$ cat src/rtl/dmem_arb_pkg.sv
`default_nettype none
// ============================================================================
// Module      : dmem_arb_pkg
// Description : Shared state encoding, owner codes and width defaults for the
//               data-memory arbiter.
// Revision    : 1.0 - initial release
// ============================================================================
package dmem_arb_pkg;

    localparam int AW_DEF = 8;
    localparam int DW_DEF = 16;

    typedef enum logic [1:0] {
        IDLE   = 2'b00,
        ACCESS = 2'b01,
        WAIT   = 2'b10,
        DONE   = 2'b11
    } state_t;

    localparam logic OWN_CORE = 1'b0;
    localparam logic OWN_HOST = 1'b1;

endpackage : dmem_arb_pkg
`default_nettype wire

$ cat src/rtl/dmem_arbiter_rr_pick2.sv
`default_nettype none
// ============================================================================
// Module      : rr_pick2
// Description : Two-way round-robin picker; on contention the port that did
//               not win last time is granted.
// Revision    : 1.0 - initial release
// ============================================================================
module rr_pick2 (
    input  logic [1:0] req,
    input  logic       last,
    output logic       grant_valid,
    output logic       grant_idx
);

    always_comb begin
        grant_valid = |req;
        // A lone requester wins outright; with both active, alternate.
        grant_idx   = (&req) ? ~last : req[1];
    end

endmodule : rr_pick2
`default_nettype wire

$ cat src/rtl/dmem_arbiter.sv
`default_nettype none
// ============================================================================
// Module      : dmem_arbiter
// Description : Core/host arbiter and fixed-latency sequencer for the single
//               port data memory (request/done handshake).
// Revision    : 1.0 - initial release
// ============================================================================
module dmem_arbiter
    import dmem_arb_pkg::*;
#(
    parameter int AW = AW_DEF,
    parameter int DW = DW_DEF
) (
    input  logic          clk,
    input  logic          rst,
    input  logic          c_req,
    input  logic          c_we,
    input  logic [AW-1:0] c_addr,
    input  logic [DW-1:0] c_wdata,
    output logic [DW-1:0] c_rdata,
    output logic          c_done,
    input  logic          h_req,
    input  logic          h_we,
    input  logic [AW-1:0] h_addr,
    input  logic [DW-1:0] h_wdata,
    output logic [DW-1:0] h_rdata,
    output logic          h_done,
    output logic          D_rd,
    output logic          D_wr,
    output logic [AW-1:0] mem_addr,
    output logic [DW-1:0] mem_wdata,
    input  logic [DW-1:0] mem_rdata,
    output logic          busy,
    output logic          owner
);

    state_t        r_state;
    logic          r_we;
    logic [AW-1:0] r_addr;
    logic [DW-1:0] r_wdata;
    logic [DW-1:0] r_c_rdata;
    logic [DW-1:0] r_h_rdata;
    logic          r_owner;
    logic          r_last;

    logic          w_grant_valid;
    logic          w_grant_idx;

    rr_pick2 u_pick (
        .req         ({h_req, c_req}),
        .last        (r_last),
        .grant_valid (w_grant_valid),
        .grant_idx   (w_grant_idx)
    );

    always_ff @(posedge clk or posedge rst) begin
        if (rst) begin
            r_state   <= IDLE;
            r_we      <= 1'b0;
            r_addr    <= '0;
            r_wdata   <= '0;
            r_c_rdata <= '0;
            r_h_rdata <= '0;
            r_owner   <= OWN_CORE;
            r_last    <= OWN_HOST;
        end else begin
            case (r_state)
                IDLE: begin
                    if (w_grant_valid) begin
                        r_owner <= w_grant_idx;
                        r_last  <= w_grant_idx;
                        if (w_grant_idx == OWN_HOST) begin
                            r_we    <= h_we;
                            r_addr  <= h_addr;
                            r_wdata <= h_wdata;
                        end else begin
                            r_we    <= c_we;
                            r_addr  <= c_addr;
                            r_wdata <= c_wdata;
                        end
                        r_state <= ACCESS;
                    end
                end
                ACCESS: r_state <= r_we ? DONE : WAIT;
                WAIT: begin
                    // Memory data is valid one cycle after the read strobe.
                    if (r_owner == OWN_HOST) begin
                        r_h_rdata <= mem_rdata;
                    end else begin
                        r_c_rdata <= mem_rdata;
                    end
                    r_state <= DONE;
                end
                DONE:    r_state <= IDLE;
                default: r_state <= IDLE;
            endcase
        end
    end

    // Outputs come only from registered state, so reset clears them at once.
    assign D_rd      = (r_state == ACCESS) && !r_we;
    assign D_wr      = (r_state == ACCESS) &&  r_we;
    assign mem_addr  = r_addr;
    assign mem_wdata = r_wdata;
    assign c_done    = (r_state == DONE) && (r_owner == OWN_CORE);
    assign h_done    = (r_state == DONE) && (r_owner == OWN_HOST);
    assign c_rdata   = r_c_rdata;
    assign h_rdata   = r_h_rdata;
    assign busy      = (r_state != IDLE);
    assign owner     = r_owner;

endmodule : dmem_arbiter
`default_nettype wire
$ cat config.mk
export PLATFORM = ihp-sg13g2
export DESIGN_NAME = dmem_arbiter
export DESIGN_NICKNAME = d
export VERILOG_FILES = /design/src/rtl/dmem_arb_pkg.sv /design/src/rtl/dmem_arbiter_rr_pick2.sv /design/src/rtl/dmem_arbiter.sv
export SDC_FILE = /design/constraint.sdc
export NUM_CORES = 1
export LEC_CHECK = 0
export BUFFER_PORTS_ARGS = -buffer_cell sg13g2_buf_4
export CAP_MARGIN = 20
export CORE_ASPECT_RATIO = 1.5
export CORE_UTILIZATION = 30
export CTS_CLUSTER_SIZE = 5
export DETAILED_ROUTE_END_ITERATION = 12
export SYNTH_ARGS = -nofsm -noshare
export SYNTH_HDL_FRONTEND = slang
export SYNTH_SLANG_ARGS = --single-unit
$ cat constraint.sdc
create_clock -name clk -period 1.3 [get_ports clk]
set_input_delay 0.065 -clock clk [delete_from_list [all_inputs] [get_ports clk]]
set_output_delay 0.065 -clock clk [all_outputs]
set_load 0.01 [all_outputs]
==> results.sh, run 1 <==
export IMPL_status="complete, but fails checks"
export IMPL_failing_checks="fanout limit"
export IMPL_diodes=0
export IMPL_die_w_um=141
export IMPL_drv_fanout=1
export IMPL_yosys_cell_count_top_type="sg13g2_dfrbpq_1"
export IMPL_grt_overflow=0
export IMPL_path_class_of_the_lowest_slack_min_delay_path="in2async"
export IMPL_initial_drc_count=147
export IMPL_cts_htree_levels=4
export IMPL_number_of_antenna_violations_at_the_first_check_in_global_routing=0
export IMPL_peakVddDrop_mv=10.6
export IMPL_max_slew_margin_rel_pct=88.1
export IMPL_post_synth_inst_count=241
export IMPL_route_detailed_drc=0
export IMPL_vert_die_dim_um=194
export IMPL_synthSimpleGateAreaFrac_pct=18.0
export IMPL_cp_data_arrival_time_ns=1.44
export IMPL_timing_final_crit_period_ns=1.26
export IMPL_dp_hpwl_um=10700
export IMPL_synth_compound_area_share_pct=5.07
export IMPL_synth_area_per_cell_um2=21.0
export IMPL_yosys_top_cells_area="sg13g2_dfrbpq_1 (59%), sg13g2_nand4_1 (11%), sg13g2_mux2_1 (9.3%), sg13g2_nand3_1 (5.0%), sg13g2_o21ai_1 (4.9%)"
export IMPL_report_final_setup_viol=0
export IMPL_pwr_dens_nw_per_um2=1090
export IMPL_timing_critical_path_required_ns=1.48
export IMPL_leakage_nw=569
export IMPL_detail_route_antenna_nets=0
export IMPL_hold_worst_slack_ns=0.0465
export IMPL_wire_per_inst_um=29.7
export IMPL_grt_setup_unrepaired="false"
export IMPL_avgViaCountPerCell=5.77
export IMPL_totalWireLength_um=14300
export IMPL_area_growth_syn_to_layout_pct=77.8
export IMPL_cts_setup_buffers=0
export IMPL_max_freq_mhz=793
export IMPL_critPathLaunchType="flip-flop"
export IMPL_clk_insertion_delay_late_ns=0.30
export IMPL_seq_area_frac_synth_pct=59.2
export IMPL_via_count=2788
export IMPL_grt_start_max_net_pins=17
export IMPL_synth_largest_area_cell="sg13g2_dfrbpq_1"
export IMPL_max_slew_worst_pin_slew_ns=0.299
export IMPL_placement_io_buffers=131
export IMPL_dominant_combinational_cell_family_by_area_after_synthesis="simple AND/OR/NAND/NOR gates"
export IMPL_ys_dominant_reg_cell="sg13g2_dfrbpq_1"
export IMPL_mappedNetlistNets=311
export IMPL_setup_tns_after_final_layout_ns=0
export IMPL_yosys_register_bits=61
export IMPL_rows=41
export IMPL_io_pin_count=132
export IMPL_drv_cap=0
export IMPL_clock_buffers_created_by_tritoncts=17
export IMPL_die_area_um2=27300
export IMPL_clk_pin_slew_ns=0.03
export IMPL_tritoncts_clock_tree="done"
export IMPL_global_route_wire_length_before_repair_um=21900
export IMPL_netlist_area_leader_share_pct=59.2
export IMPL_taps=0
export IMPL_yosysWarningCount=1
export IMPL_design_final_nets=552
export IMPL_initial_core_util_pct=30.9
export IMPL_synth_top_cells_by_count="sg13g2_dfrbpq_1 (61), sg13g2_nand4_1 (50), sg13g2_nand3_1 (28)"
export IMPL_synth_cell_area_um2=5050
export IMPL_critical_path_endpoint_type="flip-flop"
export IMPL_grt_total_usage_pct=7.47
export IMPL_yosys_mux_area_fraction_pct=11.7
export IMPL_firstDrtPassIters=4
export IMPL_place_gp_congestion=0.558
export IMPL_report_final_hold_viol_count=0
export IMPL_slew_viol_final=0
export IMPL_yosys_cell_types_count=21
export IMPL_grt_pass1_vias=2963
export IMPL_cts_buffer_depth=2
export IMPL_synthesized_area_fraction_occupied_by_xor_and_xnor_cells_pct=0.287
export IMPL_path_max_fanout=6
export IMPL_drive_above_1_share_pct=34.6
export IMPL_finalClockSkew_ns=0.0174
export IMPL_clock_tree_root_cell="sg13g2_buf_8"
export IMPL_placeableCoreArea_um2=16400
export IMPL_numClockSinks=61
export IMPL_finalCritPeriodShare_pct=97.0
export IMPL_critical_path_class="reg2reg"
==> stage by stage <==
stage	instances	area [um^2]	setup WS, ns	power, mW	util, %
finish	483	8980	0.0387	9.80	54.9
global route	483	8980	0.0285	10.3	54.9
CTS	483	8980	0.0368	9.86	54.8
detailed placement	395	7100	0.226	7.17	43.4
global placement	395	7100	0.231	7.13	43.4
floorplan	241	5050	0.350	5.54	-
==> sequential cells by signal, summed over array words and instances (netlist names) <==
signal,count
mem_wdata,16
owner,1
r_we,1
mem_addr,8
r_state,2
r_last,1
h_rdata,16
c_rdata,16
==> worst max-delay path: stages (launching register included) <==
cell and delay (ns):
sg13g2_dfrbpq_1 0.24, sg13g2_nor2_1 0.13, sg13g2_buf_8 0.12, sg13g2_buf_1 0.11
sg13g2_nand4_1 0.13, sg13g2_nand3_1 0.07, sg13g2_dlygate4sd3_1 0.36
==> logic make-up (layout without fill, tap and decap cells) <==
group                  Yosys count  in the layout
XOR/XNOR                         1              1
buffers and inverters           29            271
AND/OR/NAND/NOR                 90             90
multiplexers                    32             32
AO/OA/AOI/OAI                   28             28
flip-flops                      61             61
==> repair_timing <==
action | CTS | global route
hold endpoints to repair | 58 | 0
hold buffers | 68 | 0
gates resized for setup | 0 | 1
endpoints found under the setup margin | 0 | 1
==> path summary, 6_finish.rpt <==
| kind | start | cells past startpoint | to | slack [ns] |
|---|---|---|---|---|
| min reg2reg | h_rdata[11] | 1 | h_rdata[11] | 0.32 |
| max in group asynchronous | rst | 4 | mem_wdata[12] | 0.88 |
| max reg2reg | r_state[0] | 6 | mem_addr[4] | 0.04 |
| min | rst | 2 | mem_addr[4] | 0.05 |
| max | r_state[0] | 6 | mem_addr[4] | 0.04 |
| min in group clk | h_rdata[11] | 1 | h_rdata[11] | 0.32 |
==> routing by layer <==
metal | routed length [um] | track usage, %
Metal5 | 0 | 0
Metal4 | 288 | 0.205
Metal3 | 5710 | 10.5
Metal2 | 8340 | 20.4
==> power breakdown <==
| group | total [mW] | internal, mW | switching [mW] |
|---|---|---|---|
| combinational | 3.07 | 1.83 | 1.24 |
| clock | 2.51 | 1.84 | 0.664 |
| sequential | 4.22 | 3.83 | 0.391 |
| total | 9.80 | 7.50 | 2.30 |
==> area by class of cell <==
| class | instances | area, um^2 |
|---|---|---|
| timing repair buffer | 247 | 3420 |
| clock inverter | 3 | 16.3 |
| sequential | 61 | 2990 |
| inverter | 4 | 34.5 |
| multi-input combinational | 151 | 1770 |
| fill | 823 | 7390 |
| clock buffer | 17 | 749 |
==> placed cells by master (no fill, tap or decap), drive strengths merged <==
cell type      n
buf          196
dlygate4sd3   68
dfrbpq        61
nand4         50
mux2          32
nand3         28
o21ai         27
inv            7
nand2          4
nor2           3
nor3           3
nand2b         1
a22oi          1
and3           1
xor2           1
No activity file was read; power rests on OpenSTA's default activity.
==> run 2: changes to the inputs <==
Settings changed: CORE_MARGIN set to 22, HOLD_SLACK_MARGIN set to 0.05.
==> run 2 against run 1 <==
  * The flow still finishes with violations (fanout limit)
  * Utilization up 0.30 points
  * Combinational power up 2%
  * Sequential power about the same
  * Clock power about the same
  * Non-clock buffer count up 4
  * Sequential share of layout area down 0.14 points
  * Final area up 0.55%
  * Wire length up 8.9%
  * Global-route usage down 0.11 points
  * Flip-flop and latch count unchanged
  * Count of clock-buffer cells in the layout unchanged
  * Fmax up 4.0%
  * Critical path type unchanged
  * Critical endpoint is now mem_addr[1]
  * Largest cell class unchanged
  * Largest power group unchanged
==> results.sh, run 2 (synthesis results as in run 1) <==
export IMPL_timing_critical_path_required_ns=1.47
export IMPL_failing_checks="fanout limit"
export IMPL_tritoncts_clock_tree="done"
export IMPL_drv_fanout=1
export IMPL_area_growth_syn_to_layout_pct=78.8
export IMPL_totalWireLength_um=15600
export IMPL_finalCritPeriodShare_pct=93.3
export IMPL_grt_pass1_vias=3181
export IMPL_via_count=2895
export IMPL_status="complete, but fails checks"
export IMPL_clk_pin_slew_ns=0.03
export IMPL_clk_insertion_delay_late_ns=0.29
export IMPL_leakage_nw=563
export IMPL_final_common_cell="sg13g2_buf_4"
export IMPL_cp_data_arrival_time_ns=1.38
export IMPL_path_max_fanout=8
export IMPL_max_slew_margin_rel_pct=87.8
export IMPL_taps=0
export IMPL_global_route_wire_length_before_repair_um=23900
export IMPL_peakVddDrop_mv=10.6
export IMPL_max_freq_mhz=824
export IMPL_max_slew_worst_pin_slew_ns=0.306
export IMPL_multi_input_area_um2=1770
export IMPL_finalClockSkew_ns=0.00514
export IMPL_grt_overflow=0
export IMPL_placement_io_buffers=131
export IMPL_rows=41
export IMPL_io_pin_count=132
export IMPL_clock_buffers_created_by_tritoncts=17
export IMPL_cts_htree_levels=4
export IMPL_critical_register_to_register_path_endpoint="mem_addr[1]"
export IMPL_timing_final_crit_period_ns=1.21
export IMPL_grt_total_usage_pct=7.35
export IMPL_route_detailed_drc=0
export IMPL_drv_cap=0
export IMPL_placed_area_um2=7110
export IMPL_vert_die_dim_um=203
export IMPL_clock_tree_root_cell="sg13g2_buf_8"
export IMPL_critPathLaunchType="flip-flop"
export IMPL_report_final_hold_viol_count=0
export IMPL_wire_per_inst_um=32.1
export IMPL_die_w_um=150
export IMPL_place_gp_congestion=0.569
export IMPL_metal3_length_um=6680
export IMPL_wl_metal2_um=8270
export IMPL_grt_start_max_net_pins=17
export IMPL_path_class_of_the_lowest_slack_min_delay_path="in2async"
export IMPL_most_common_layout_cells="sg13g2_buf_4 (132), sg13g2_dlygate4sd3_1 (70), sg13g2_dfrbpq_1 (59)"
export IMPL_drive_above_1_share_pct=35.3
export IMPL_avgViaCountPerCell=5.94
export IMPL_reg2reg_depth=6
export IMPL_dp_hpwl_um=11300
export IMPL_critical_path_class="reg2reg"
export IMPL_grt_setup_unrepaired="false"
export IMPL_setup_tns_after_final_layout_ns=0
export IMPL_design_final_nets=556
export IMPL_final_cell_area_um2=9030
export IMPL_detail_route_antenna_nets=0
export IMPL_slew_viol_final=0
export IMPL_pwr_dens_nw_per_um2=1090
export IMPL_initial_core_util_pct=30.9
export IMPL_report_final_setup_viol=0
export IMPL_firstDrtPassIters=4
export IMPL_total_power_mw=9.88
export IMPL_cts_setup_buffers=0
export IMPL_diodes=0
export IMPL_die_area_um2=30400
export IMPL_number_of_antenna_violations_at_the_first_check_in_global_routing=0
export IMPL_placeableCoreArea_um2=16400
export IMPL_numClockSinks=61
export IMPL_critical_path_endpoint_type="flip-flop"
export IMPL_num_fill_cells=836
export IMPL_initial_drc_count=146
export IMPL_seqCellArea_um2=2990
export IMPL_worst_reg2reg_path_startpoint="r_state[0]"
export IMPL_r2r_slack_ns=0.09
export IMPL_cts_buffer_depth=2
export IMPL_metal4WireLength_um=671
==> run 2: worst max-delay path by stage <==
| stage | from | end | slack (ns) | cells after the start |
|---|---|---|---|---|
| CTS | r_state[1] | mem_addr[1] | 0.03 | 6 |
| finish | r_state[0] | mem_addr[1] | 0.09 | 6 |
| floorplan | r_state[1] | c_rdata[0] | 0.35 | 4 |
| global placement | r_state[0] | h_rdata[5] | 0.24 | 4 |
| global route | r_state[0] | mem_addr[1] | 0.02 | 6 |
| detailed placement | r_state[0] | h_rdata[1] | 0.16 | 4 |
==> run 2: final cells by class <==
class / instances / area share [%]
Clock buffer: 17 / 8.30
Clock inverter: 3 / 0.181
Inverter: 4 / 0.382
Multi-Input combinational cell: 151 / 19.7
Sequential cell: 61 / 33.1
Timing Repair Buffer: 251 / 38.3
==> run 2: stage by stage <==
stage	std cells	setup WS [ns]	util, %	hold WS [ns]
floorplan	241	0.350	-	0.183
global placement	397	0.245	43.4	0.250
detailed placement	397	0.158	43.4	0.255
CTS	487	0.0322	55.1	0.0564
global route	487	0.0238	55.2	0.0508
finish	487	0.0869	55.2	0.0492
==> run 2: critical path, stage by stage, from the launching register on <==
cell and delay (ns):
sg13g2_dfrbpq_2 0.21, sg13g2_nor2_2 0.08, sg13g2_buf_8 0.10, sg13g2_buf_2 0.12
sg13g2_nand4_1 0.13, sg13g2_dlygate4sd3_1 0.41, sg13g2_nand3_1 0.04
==> run 2: power by group <==
group / internal, mW / switching (mW) / total, mW
registers: 3.84 / 0.393 / 4.23
logic: 1.83 / 1.29 / 3.12
clock network: 1.84 / 0.684 / 2.53
total: 7.51 / 2.37 / 9.88
==> run 2: per-layer routing <==
layer | vias to the layer above | GRT usage, % | share of wire [%]
Metal5 | - | 0 | 0
Metal2 | 1362 | 18.9 | 53
Metal1 | 1448 | - | -
Metal4 | 0 | 0.597 | 4.3
Metal3 | 85 | 10.8 | 43
==> run 2: what timing repair did <==
action	4_1_cts	5_1_grt
setup endpoints to repair	0	1
resized for setup	0	3
hold buffers	70	0
hold endpoints to repair	58	0
==> run 3: changes to the inputs <==
Settings changed: CELL_PAD_IN_SITES_DETAIL_PLACEMENT set to 0, CELL_PAD_IN_SITES_GLOBAL_PLACEMENT set to 1, PLACE_DENSITY_LB_ADDON set to 0.1.
==> run 3 against run 2 <==
  * The flow still finishes with violations (fanout limit)
  * Flip-flop and latch count unchanged
  * Critical path type is now reg2out
  * Wire length decreased by 4.0%
  * Critical path depth fell by 1
  * Combinational power is 2% lower
  * Clock skew grew 0.0033 ns
  * Clock power about the same
  * Register-to-register slack better by 0.12 ns
  * Final cell count shrank 0.82%
==> results.sh, run 3 (synthesis results as in run 1) <==
export IMPL_global_route_wire_length_before_repair_um=22700
export IMPL_grt_start_max_net_pins=17
export IMPL_avgViaCountPerCell=5.70
export IMPL_max_slew_worst_pin_slew_ns=0.345
export IMPL_grt_overflow=0
export IMPL_place_ws_ns=0.218
export IMPL_setup_tns_after_final_layout_ns=0
export IMPL_detail_route_antenna_nets=0
export IMPL_drive_above_1_share_pct=34.6
export IMPL_totalWireLength_um=15000
export IMPL_clk_pin_slew_ns=0.03
export IMPL_numPlacedInstances=395
export IMPL_post_route_worst_setup_slack_ns=0.102
export IMPL_drv_fanout=1
export IMPL_metal4WireLength_um=488
export IMPL_io_pin_count=132
export IMPL_taps=0
export IMPL_design_final_nets=552
export IMPL_place_gp_congestion=0.553
export IMPL_initial_core_util_pct=30.9
export IMPL_die_w_um=150
export IMPL_clock_tree_root_cell="sg13g2_buf_8"
export IMPL_critical_path_class="reg2out"
export IMPL_metal3_length_um=6930
export IMPL_num_fill_cells=880
export IMPL_most_common_layout_cells="sg13g2_buf_4 (132), sg13g2_dlygate4sd3_1 (68), sg13g2_dfrbpq_1 (61)"
export IMPL_cp_data_arrival_time_ns=1.13
export IMPL_max_slew_margin_rel_pct=86.2
export IMPL_failing_checks="fanout limit"
export IMPL_grt_total_usage_pct=7.01
export IMPL_diodes=0
export IMPL_slew_viol_final=0
export IMPL_fin_util_pct=54.7
export IMPL_tritoncts_clock_tree="done"
export IMPL_drv_cap=0
export IMPL_route_detailed_drc=0
export IMPL_path_max_fanout=8
export IMPL_area_growth_syn_to_layout_pct=77.3
export IMPL_die_area_um2=30400
export IMPL_via_count=2755
export IMPL_placed_area_um2=7080
export IMPL_peakVddDrop_mv=25.2
export IMPL_wire_per_inst_um=31.1
export IMPL_path_class_of_the_lowest_slack_min_delay_path="in2async"
export IMPL_report_final_hold_viol_count=0
export IMPL_clk_insertion_delay_late_ns=0.29
export IMPL_placeableCoreArea_um2=16400
export IMPL_initial_drc_count=177
export IMPL_max_freq_mhz=835
export IMPL_finalCritPeriodShare_pct=92.1
export IMPL_finalClockSkew_ns=0.00842
export IMPL_cts_setup_buffers=0
export IMPL_final_cell_area_um2=8950
export IMPL_cts_hold_repair_buffers=68
export IMPL_placement_io_buffers=131
export IMPL_clock_buffers_created_by_tritoncts=17
export IMPL_critical_path_endpoint_type="primary output"
export IMPL_status="complete, but fails checks"
export IMPL_firstDrtPassIters=4
export IMPL_final_common_cell="sg13g2_buf_4"
export IMPL_cts_buffer_depth=2
export IMPL_wl_metal2_um=7580
export IMPL_grt_pass1_vias=3099
export IMPL_leakage_nw=560
export IMPL_pwr_dens_nw_per_um2=1090
export IMPL_numClockSinks=61
export IMPL_post_cts_resize_count=0
export IMPL_timing_critical_path_required_ns=1.24
export IMPL_cts_htree_levels=4
export IMPL_rows=41
export IMPL_vert_die_dim_um=203
export IMPL_dp_hpwl_um=11700
export IMPL_critPathLaunchType="flip-flop"
export IMPL_finish_cell_count_without_fillers=483
export IMPL_grt_setup_unrepaired="false"
export IMPL_number_of_antenna_violations_at_the_first_check_in_global_routing=0
export IMPL_timing_final_crit_period_ns=1.20
export IMPL_report_final_setup_viol=0
==> run 3: per-layer routing <==
metal | part of all wire [%] | GRT usage (%) | up-vias
Metal4 | 3.3 | 0.582 | 2
Metal2 | 51 | 16.8 | 1259
Metal5 | 0.013 | 0 | -
Metal3 | 46 | 11.2 | 50
Metal1 | - | - | 1444
==> run 3: critical path: stages, from the launching register on <==
cell             delay [ns]
sg13g2_dfrbpq_1        0.26
sg13g2_nor2_1          0.09
sg13g2_buf_8           0.10
sg13g2_inv_4           0.04
sg13g2_buf_1           0.19
sg13g2_buf_4           0.16
==> run 3: per-stage QoR <==
step	hold WS (ns)	power (mW)
4_1_cts	0.0645	9.90
5_1_grt	0.0648	10.3
3_5_place_dp	0.253	7.21
2_1_floorplan	0.183	5.54
3_3_place_gp	0.252	7.19
6_report	0.0599	9.78
==> run 3: worst paths after layout <==
check                            startpoint  slack (ns)      endpoint  cells past startpoint
worst max-delay path             r_state[1]        0.10          busy                      5
worst min-delay path                    rst        0.06  mem_wdata[5]                      2
worst max register to register   r_state[1]        0.21  mem_wdata[6]                      6
worst min register to register  h_rdata[12]        0.32   h_rdata[12]                      1
max in group asynchronous               rst        0.79    h_rdata[3]                      4
min in group clk                h_rdata[12]        0.32   h_rdata[12]                      1
==> run 3: final cells by class <==
type / instances / area, um^2 / area share, %
multi-input combinational: 151 / 1770 / 19.8
inverter: 4 / 34.5 / 0.385
sequential: 61 / 2990 / 33.4
clock inverter: 3 / 16.3 / 0.182
clock buffer: 17 / 749 / 8.37
timing repair buffer: 247 / 3390 / 37.9
==> run 3: power by group <==
group | internal, mW | total [mW] | switching, mW
sequential | 3.83 | 4.20 | 0.367
clock | 1.84 | 2.52 | 0.674
combinational | 1.80 | 3.06 | 1.26
total | 7.47 | 9.78 | 2.30
